File: src/rtl/invert_pipe.sv
// Registered invert/negate/mask unit with a 2-entry valid/ready output queue.
// The head entry drives the outputs directly from registers.
module invert_pipe #(
   parameter int WIDTH = 8,
   parameter int CNT_W = 16
) (
   input  logic             clk_i,
   input  logic             rst_i,
   input  logic             in_valid_i,
   output logic             in_ready_o,
   input  logic [WIDTH-1:0] in_data_i,
   input  logic [1:0]       mode_i,
   input  logic [WIDTH-1:0] mask_i,
   output logic             out_valid_o,
   input  logic             out_ready_i,
   output logic [WIDTH-1:0] out_data_o,
   output logic             out_ovf_o,
   output logic             out_zero_o,
   output logic [CNT_W-1:0] ops_cnt_o
);

   localparam int EW = WIDTH + 2;
   localparam logic [WIDTH-1:0] MSB_ONLY = {1'b1, {(WIDTH-1){1'b0}}};
   localparam logic [WIDTH-1:0] ONE_W    = {{(WIDTH-1){1'b0}}, 1'b1};
   localparam logic [CNT_W-1:0] ONE_C    = {{(CNT_W-1){1'b0}}, 1'b1};

   // Entry layout: {F, OVF, ZERO}
   function automatic logic [EW-1:0] compute(input logic [WIDTH-1:0] a,
                                             input logic [1:0]       mode,
                                             input logic [WIDTH-1:0] mask);
      logic [WIDTH-1:0] f;
      logic             ovf;
      f   = a;
      ovf = 1'b0;
      case (mode)
         2'b00: f = a;
         2'b01: f = ~a;
         2'b10: begin
            f   = ~a + ONE_W;
            ovf = (a == MSB_ONLY);
         end
         2'b11: f = a ^ mask;
         default: f = a;
      endcase
      return {f, ovf, (f == {WIDTH{1'b0}})};
   endfunction

   logic [EW-1:0]    head_q, head_d;
   logic [EW-1:0]    tail_q, tail_d;
   logic [1:0]       count_q, count_d;
   logic [CNT_W-1:0] ops_q, ops_d;
   logic [EW-1:0]    new_s;
   logic             push_s;
   logic             pop_s;

   assign in_ready_o  = (count_q != 2'd2);
   assign out_valid_o = (count_q != 2'd0);
   assign out_data_o  = head_q[EW-1:2];
   assign out_ovf_o   = head_q[1];
   assign out_zero_o  = head_q[0];
   assign ops_cnt_o   = ops_q;

   assign push_s = in_valid_i & in_ready_o;
   assign pop_s  = out_valid_o & out_ready_i;
   assign new_s  = compute(in_data_i, mode_i, mask_i);

   // Queue next-state; a pop that empties the queue leaves the head as-is.
   always_comb begin
      head_d  = head_q;
      tail_d  = tail_q;
      count_d = count_q;
      ops_d   = ops_q;
      if (pop_s) begin
         ops_d = ops_q + ONE_C;
      end else begin
         ops_d = ops_q;
      end
      case ({push_s, pop_s})
         2'b10: begin
            if (count_q == 2'd0) begin
               head_d = new_s;
            end else begin
               tail_d = new_s;
            end
            count_d = count_q + 2'd1;
         end
         2'b01: begin
            if (count_q == 2'd2) begin
               head_d = tail_q;
            end else begin
               head_d = head_q;
            end
            count_d = count_q - 2'd1;
         end
         2'b11: begin
            head_d  = new_s;
            count_d = count_q;
         end
         default: begin
            count_d = count_q;
         end
      endcase
   end

   // State registers with synchronous reset.
   always_ff @(posedge clk_i) begin
      if (rst_i) begin
         head_q  <= {EW{1'b0}};
         tail_q  <= {EW{1'b0}};
         count_q <= 2'd0;
         ops_q   <= {CNT_W{1'b0}};
      end else begin
         head_q  <= head_d;
         tail_q  <= tail_d;
         count_q <= count_d;
         ops_q   <= ops_d;
      end
   end

endmodule
File: config.mk
export PLATFORM = asap7
export DESIGN_NAME = invert_pipe
export DESIGN_NICKNAME = d
export VERILOG_FILES = /design/src/rtl/invert_pipe.sv
export SDC_FILE = /design/constraint.sdc
export NUM_CORES = 1
export LEC_CHECK = 0
export BUFFER_PORTS_ARGS = -buffer_cell BUFx3_ASAP7_75t_R
export CAP_MARGIN = 10
export CORE_MARGIN = 1
export CORE_UTILIZATION = 28
export CORNER = WC
export CTS_CLUSTER_DIAMETER = 20
export DETAILED_ROUTE_END_ITERATION = 12
export PLACE_DENSITY_LB_ADDON = 0.25
export SLEW_MARGIN = 30
export SYNTH_ARGS = -nofsm -noshare
export SYNTH_HDL_FRONTEND = slang
export SYNTH_SLANG_ARGS = --single-unit
File: constraint.sdc
# times in ps, capacitances in fF
create_clock -name clk_i -period 1100 [get_ports clk_i]
set_clock_uncertainty 5 [all_clocks]
set_input_delay 220 -clock clk_i [delete_from_list [all_inputs] [get_ports clk_i]]
set_output_delay 220 -clock clk_i [all_outputs]
set_load 1 [all_outputs]
==> impl_metrics.json, run 1 <==
{
  "fin_cells": 376,
  "hpwl_um": 463,
  "ys_types": 30,
  "grt_max_degree": 18,
  "grt_first_pass_wirelength_um": 982,
  "via_per_inst": 5.92,
  "layout-drive-gt1-share": 0.413,
  "cts-resized-gates": 0,
  "numPortBuffers": 49,
  "syn_nets": 283,
  "multiInputGateArea_um2": 17.3,
  "path_class": "input pin to flip-flop",
  "first_pass_iters": 3,
  "diodes": 0,
  "slew_headroom": 0.454,
  "area_delta_synth_final_pct": 18.0,
  "cts_tree": "done",
  "start_util": 0.286,
  "final_area_um2": 37.6,
  "cts_sinks": 38,
  "ys_seq_elements": 38,
  "maxCapViolCount": 0,
  "synth_most_common_cell": "INVx1",
  "vias": 2226,
  "arrival_ps": 605,
  "wl_m4_um": 48,
  "clk_pin_slew_ps": 52,
  "die_x_um": 12.7,
  "synth_area_leader_cell": "DFFHQNx1",
  "synth_top_area_share": 0.348,
  "row_count": 39,
  "wl_per_cell_um": 1.58,
  "ant_nets": 0,
  "cts-root-buf": "BUFx2",
  "finalCriticalPeriod_ps": 551,
  "htree_levels": 2,
  "finalMaxSlewViolations": 0,
  "ys.flop_type": "DFFHQNx1",
  "worst_setup_path_start_kind": "input pin",
  "grt_pass1_vias": 2099,
  "clk_path_buf_depth": 2,
  "worstMarginPinSlew_ps": 175,
  "hold_class": "flip-flop to flip-flop",
  "place_inst": 368,
  "path_max_fanout": 10,
  "nets": 319,
  "wl_m3_um": 262,
  "wl_m2_um": 265,
  "outcome": "finished clean",
  "synth_comb_area_leader": "simple AND/OR/NAND/NOR gates",
  "postSynthCellCount": 261,
  "gp_congestion": 0.508,
  "dieArea_um2": 160,
  "ys_seq_area_frac": 0.348,
  "synth_compound_area_frac": 0.226,
  "synth-xor-area-share": 0.0609,
  "grt_usage": 0.0460,
  "synthesis.area_um2": 31.8,
  "vdd_drop_max_v": 0.000654,
  "fin_tns_setup_ps": 0,
  "num_io_pins": 50,
  "ys_top_cells_by_count": "41 x INVx1, 38 x DFFHQNx1, 25 x NAND2x1, 21 x OA211x2, 18 x BUFx2",
  "fmax_mhz": 1820,
  "synthAdderAreaFrac": 0,
  "clk_latency_ps": 81,
  "critPathRequiredTime_ps": 1154,
  "drc": 0,
  "fillerInstances": 547,
  "fin_crit_sh": 0.501,
  "power_density_nw_per_um2": 1860,
  "drt_iter0_drc": 49,
  "cts_setup_buffers": 0,
  "synth_area_leaders": "DFFHQNx1 35%, OA211x2 7.7%, NAND2x1 6.9%, INVx1 5.6%, XNOR2x2 4.5%",
  "grt-ovfl-total": 0,
  "cp-end-kind": "flip-flop",
  "dpl_cell_area_um2": 36.8,
  "numCtsBuffers": 5,
  "synth-simple-area-share": 0.257,
  "finalSetupViolCount": 0,
  "p_leak_nw": 479,
  "regArea_um2": 11.1,
  "rsz0062_at_grt": "no",
  "finalHoldViolCount": 0,
  "die_h_um": 12.7,
  "synth-warning-count": 1,
  "cts-hold-fix-buffers": 0,
  "syn_avg_cell_area_um2": 0.122,
  "async_reset_ff_frac": 0,
  "drt-total-wl_um": 594,
  "core_um2": 111
}
## logic make-up after synthesis
group,Yosys count
flops,38
simple gates,88
compound gates,61
xor+xnor,12
buf+inv,62
## final timing paths
check        depth (start not counted)  slack, ps         from             to
max reg2reg                          6        567   count_q[0]  ops_cnt_o[15]
min reg2reg                          1         81    head_q[3]      head_q[3]
max                                  7        549  out_ready_i  ops_cnt_o[15]
min                                  1         81    head_q[3]      head_q[3]
## cell usage in the layout, fill, tap and decap left out, types with 11 or more instances in the layout
| master | Yosys | routed |
|---|---|---|
| AND2x2 | 11 | 11 |
| AND3x1 | 15 | 15 |
| BUFx3 | 2 | 49 |
| DFFHQNx1 | 38 | 38 |
| INVx1 | 41 | 41 |
| NAND2x1 | 25 | 25 |
| OA211x2 | 21 | 21 |
| OA21x2 | 12 | 12 |
| OR3x1 | 13 | 13 |
## worst max-delay path, stage by stage
cell and delay, ps:
BUFx3 33, INVx1 26, OR4x1 91, OR5x1 102
OR4x1 76, XNOR2x1 24, AND2x4 30
## registers in the layout (all words and copies together) (netlist names)
| register | count |
|---|---|
| tail_q | 10 |
| head_q | 10 |
| ops_cnt_o | 16 |
| count_q | 2 |
## report_power, final
part / total (W) / internal [W] / leakage (nW) / switching [W]
Clock: 0.0000187 / 0.00000781 / 11.7 / 0.0000109
Sequential: 0.0000351 / 0.0000341 / 99.4 / 0.000000931
Combinational: 0.0000161 / 0.00000853 / 368 / 0.00000716
## metrics by stage
step                utilization  setup WS (ps)  hold WS [ps]  total power, W
CTS                       0.337            550          80.5       0.0000706
floorplan                     -            481          77.5       0.0000489
finish                    0.337            549          80.7       0.0000699
global route              0.337            534          85.8       0.0000724
detailed placement        0.330            463          79.9       0.0000528
global placement          0.330            465          80.7       0.0000528
## cell type report
cell class              count  share of cell area
repair buffers             50               0.116
inverters                  41              0.0477
multi-input cells         161               0.461
clock inverters             1             0.00272
well taps                  78              0.0605
clock buffers               7              0.0171
flip-flops and latches     38               0.295
## per-layer routing
| layer | GRT usage | part of all wire | vias to the layer above |
|---|---|---|---|
| M1 | - | - | 942 |
| M2 | 0.112 | 0.45 | 1163 |
| M3 | 0.0803 | 0.44 | 99 |
| M4 | 0.0199 | 0.081 | 22 |
| M5 | 0.0147 | 0.030 | 0 |
| M6 | 0 | 0 | 0 |
| M7 | 0 | 0 | - |
Note: power is estimated with default switching activity, not from simulation.
==> run 2: changes to the inputs <==
==> constraint.sdc (replaced) <==
# times in ps, capacitances in fF
create_clock -name clk_i -period 465 [get_ports clk_i]
set_clock_uncertainty 5 [all_clocks]
set_input_delay 93 -clock clk_i [delete_from_list [all_inputs] [get_ports clk_i]]
set_output_delay 93 -clock clk_i [all_outputs]
set_load 1 [all_outputs]
==> impl_metrics.json, run 2 (synthesis gave the netlist of run 1 again) <==
{
  "layout-drive-gt1-share": 0.449,
  "p_clk_frac": 0.267,
  "grt_pass1_vias": 2243,
  "whs_ps": 27.3,
  "gp_congestion": 0.520,
  "power_switching_share": 0.263,
  "cts-root-buf": "BUFx2",
  "finalHoldViolCount": 0,
  "finalSetupViolCount": 0,
  "fillerInstances": 549,
  "first_pass_iters": 4,
  "rsz0062_at_grt": "no",
  "worstMarginPinSlew_ps": 146,
  "clk_latency_ps": 79,
  "slowest_stage": "DFFHQNx1",
  "diodes": 0,
  "fin_crit_sh": 0.948,
  "grt-ovfl-total": 0,
  "area_delta_synth_final_pct": 22.3,
  "path_max_fanout": 4,
  "slew_headroom": 0.543,
  "finalCriticalPeriod_ps": 441,
  "final_common_cell": "BUFx3",
  "p_int_w": 0.000122,
  "power_frac_seq": 0.494,
  "cpMostUsedCell": "OR4x1",
  "via_per_inst": 5.88,
  "fin_tns_setup_ps": 0,
  "arrival_ps": 502,
  "postLayoutSetupSlackWorst_ps": 24.1,
  "mostFrequentLayoutCells": "50 x BUFx3, 40 x INVx1, 38 x DFFHQNx1",
  "cp-end-kind": "flip-flop",
  "largest_register_ffs": 16,
  "path_class": "flip-flop to flip-flop",
  "start_util": 0.286,
  "worst_setup_path_start_kind": "flip-flop",
  "worst-path-buf-inv": 0,
  "cp.depth": 6,
  "crit_family": "simple AND/OR/NAND/NOR gates",
  "grt_first_pass_wirelength_um": 1010,
  "grt_max_degree": 14,
  "cts-hold-fix-buffers": 0,
  "htree_levels": 2,
  "hpwl_um": 489,
  "vdd_drop_max_v": 0.00155,
  "wl_m4_um": 45,
  "drt_iter0_drc": 45,
  "numCtsBuffers": 5,
  "vias": 2318,
  "die_h_um": 12.7,
  "core_um2": 111,
  "drc": 0,
  "drt-total-wl_um": 615,
  "maxCapViolCount": 0,
  "wl_per_cell_um": 1.56,
  "rr_worst_depth": 6,
  "wl_m2_um": 267,
  "outcome": "finished clean",
  "dpl_cell_area_um2": 38.1,
  "hold_class": "input pin to flip-flop",
  "fmax_mhz": 2270,
  "min_path_cells": 2,
  "finalMaxSlewViolations": 0,
  "cp_cell_sequence": "OR3x1, OR4x1, OR5x1, OR4x1, XNOR2x1, AND2x4",
  "num_io_pins": 50,
  "cts_setup_buffers": 0,
  "dieArea_um2": 160,
  "p_leak_nw": 502,
  "p_switching_w": 0.0000439,
  "critPathRequiredTime_ps": 526,
  "final_area_um2": 38.9,
  "critPathMaxStageDelay_ps": 93,
  "dp_slack_ps": 3.39,
  "clk_path_buf_depth": 2,
  "final_util": 0.349,
  "die_x_um": 12.7,
  "row_count": 39,
  "nets": 337,
  "grt_usage": 0.0473,
  "cts_sinks": 38,
  "clk_pin_slew_ps": 55,
  "numPortBuffers": 49,
  "ant_nets": 0,
  "power_density_nw_per_um2": 4280,
  "cts_tree": "done",
  "comb_power_share": 0.239,
  "cts-resized-gates": 0,
  "wl_m3_um": 285
}
run 2: changes by cell type in the layout (fill, tap and decap cells not counted):
cell / delta
BUFx2: +17
BUFx3: +1
BUFx4f: +1
INVx1: -1
INVx2: +1
INVx5: -1
run 2: power groups by stage:
stage | Combinational (W) | Sequential [W] | Clock [W]
after floorplan | 0.0000294 | 0.0000857 | 0
after global routing | 0.0000421 | 0.0000826 | 0.0000480
after global placement | 0.0000401 | 0.0000857 | 0
final | 0.0000398 | 0.0000824 | 0.0000445
after CTS | 0.0000403 | 0.0000824 | 0.0000452
after detailed placement | 0.0000402 | 0.0000857 | 0
run 2: path summary, 6_finish.rpt:
check / start / end / slack, ps
max: ops_cnt_o[1] / ops_cnt_o[15] / 24
min reg2reg: head_q[9] / head_q[9] / 80
min: rst_i / count_q[0] / 27
max reg2reg: ops_cnt_o[1] / ops_cnt_o[15] / 24
run 2: through the flow:
stage,instances,power [W]
4_1_cts,393,0.000168
3_5_place_dp,385,0.000126
5_1_grt,394,0.000173
6_report,394,0.000167
3_3_place_gp,385,0.000126
2_1_floorplan,261,0.000115
run 2: layout make-up:
class | instances | area [µm²] | area share
repair buffers | 68 | 5.69 | 0.146
clock buffers | 8 | 0.758 | 0.0195
multi-input cells | 161 | 17.3 | 0.445
flip-flops and latches | 38 | 11.1 | 0.285
well taps | 78 | 2.27 | 0.0584
inverters | 41 | 1.81 | 0.0464
run 2: routing by layer:
layer / vias up / GRT usage / share of wire
M4: 26 / 0.0213 / 0.073
M5: 0 / 0.0134 / 0.026
M1: 979 / - / -
M2: 1226 / 0.103 / 0.43
M3: 87 / 0.0932 / 0.46
M7: - / 0 / 0
M6: 0 / 0 / 0
==> run 3: changes to the inputs <==
--- a/config.mk
+++ b/config.mk
@@ -12,7 +12,6 @@
 export CORNER = WC
 export CTS_CLUSTER_DIAMETER = 20
 export DETAILED_ROUTE_END_ITERATION = 12
-export PLACE_DENSITY_LB_ADDON = 0.25
 export SLEW_MARGIN = 30
 export SYNTH_ARGS = -nofsm -noshare
 export SYNTH_HDL_FRONTEND = slang
==> impl_metrics.json, run 3 (synthesis gave the netlist of run 1 again) <==
{
  "first_pass_iters": 5,
  "wl_m2_um": 261,
  "maxCapViolCount": 0,
  "fmax_mhz": 2260,
  "critPathRequiredTime_ps": 516,
  "hpwl_um": 489,
  "clk_path_buf_depth": 2,
  "grt_first_pass_wirelength_um": 1020,
  "core_um2": 111,
  "vdd_drop_max_v": 0.00153,
  "grt_max_degree": 23,
  "clk_latency_ps": 78,
  "vias": 2332,
  "htree_levels": 2,
  "crit_family": "simple AND/OR/NAND/NOR gates",
  "row_count": 39,
  "finalMaxSlewViolations": 0,
  "path_class": "flip-flop to flip-flop",
  "cts_setup_buffers": 0,
  "path_max_fanout": 7,
  "dieArea_um2": 160,
  "die_h_um": 12.7,
  "worst_setup_path_start_kind": "flip-flop",
  "fillerInstances": 573,
  "drc": 0,
  "numCtsBuffers": 5,
  "whs_ps": 29.5,
  "power_density_nw_per_um2": 4080,
  "slowest_stage": "DFFHQNx1",
  "area_delta_synth_final_pct": 20.9,
  "mostFrequentLayoutCells": "49 x BUFx3, 40 x INVx1, 38 x DFFHQNx1",
  "nets": 334,
  "cts-hold-fix-buffers": 0,
  "critPathMaxStageDelay_ps": 90,
  "wl_per_cell_um": 1.57,
  "worstMarginPinSlew_ps": 146,
  "via_per_inst": 5.98,
  "finalCriticalPeriod_ps": 443,
  "drt_iter0_drc": 41,
  "num_io_pins": 50,
  "arrival_ps": 494,
  "outcome": "finished clean",
  "cts-resized-gates": 0,
  "cts_tree": "done",
  "grt-ovfl-total": 0,
  "final_common_cell": "BUFx3",
  "gp_congestion": 0.532,
  "wl_m3_um": 285,
  "clk_pin_slew_ps": 52,
  "final_util": 0.345,
  "fin_tns_setup_ps": 0,
  "wl_m4_um": 52,
  "grt_pass1_vias": 2286,
  "hold_start": "rst_i",
  "finalHoldViolCount": 0,
  "slew_headroom": 0.543,
  "grt_usage": 0.0472,
  "hold_class": "input pin to flip-flop",
  "cts_sinks": 38,
  "cp-startpoint": "ops_cnt_o[0]",
  "finalSetupViolCount": 0,
  "cp_cell_sequence": "OR3x1, OR4x1, BUFx2, OR3x1, OR2x2, NAND2x1, AND3x1",
  "cpMostUsedCell": "OR3x1",
  "start_util": 0.286,
  "layout-drive-gt1-share": 0.442,
  "drt-total-wl_um": 614,
  "rsz0062_at_grt": "no",
  "regToRegStartpoint": "ops_cnt_o[0]",
  "fin_crit_sh": 0.952,
  "p_leak_nw": 494,
  "diodes": 0,
  "worst-path-buf-inv": 1,
  "ant_nets": 0,
  "numPortBuffers": 49,
  "cp-end-kind": "flip-flop",
  "cts-root-buf": "BUFx2",
  "die_x_um": 12.7,
  "largest_register_ffs": 16
}
run 3: changes by cell type in the layout (fill, tap and decap cells not counted):
cell / before / now
BUFx4f: 1 / 0
BUFx3: 50 / 49
BUFx5: 0 / 1
BUFx2: 24 / 22
BUFx10: 1 / 0
run 3: routing by layer:
layer | part of all wire | track usage | vias to the layer above
M1 | - | - | 972
M2 | 0.43 | 0.107 | 1229
M3 | 0.46 | 0.0912 | 111
M4 | 0.085 | 0.0201 | 20
M5 | 0.026 | 0.0127 | 0
M6 | 0 | 0 | 0
M7 | 0 | 0 | -
run 3: worst register-to-register path: cells and delay by family (launching register included):
kind / cells / stage delay, ps
AND/OR/NAND/NOR: 6 / 279
flip-flops: 1 / 90
buffers and inverters: 1 / 49
run 3: power breakdown:
part	switching, W	internal (W)	leakage (nW)
Combinational	0.0000180	0.0000214	388
Clock	0.0000232	0.0000119	6.60
Sequential	0.00000169	0.0000806	99.4
run 3: through the flow:
| step | area [µm²] | setup slack (ps) | total power (W) | std cells |
|---|---|---|---|---|
| finish | 38.5 | 22.4 | 0.000157 | 390 |
| global route | 38.5 | 8.32 | 0.000163 | 390 |
| CTS | 38.5 | 21.0 | 0.000159 | 390 |
| detailed placement | 38.0 | -0.148 | 0.000126 | 383 |
| global placement | 38.0 | 3.67 | 0.000126 | 383 |
| floorplan | 31.8 | -22.9 | 0.000115 | 261 |
run 3: cell type report:
class	count	area [µm²]	share of cell area
flip-flops and latches	38	11.1	0.288
inverters	41	1.81	0.0470
repair buffers	65	5.50	0.143
well taps	78	2.27	0.0591
multi-input cells	161	17.3	0.450
clock buffers	7	0.510	0.0133
run 3: final timing paths:
kind / end / slack (ps) / cells after the start
max: ops_cnt_o[11] / 22 / 7
min: count_q[0] / 30 / 2
min reg2reg: head_q[9] / 81 / 1
max reg2reg: ops_cnt_o[11] / 22 / 7
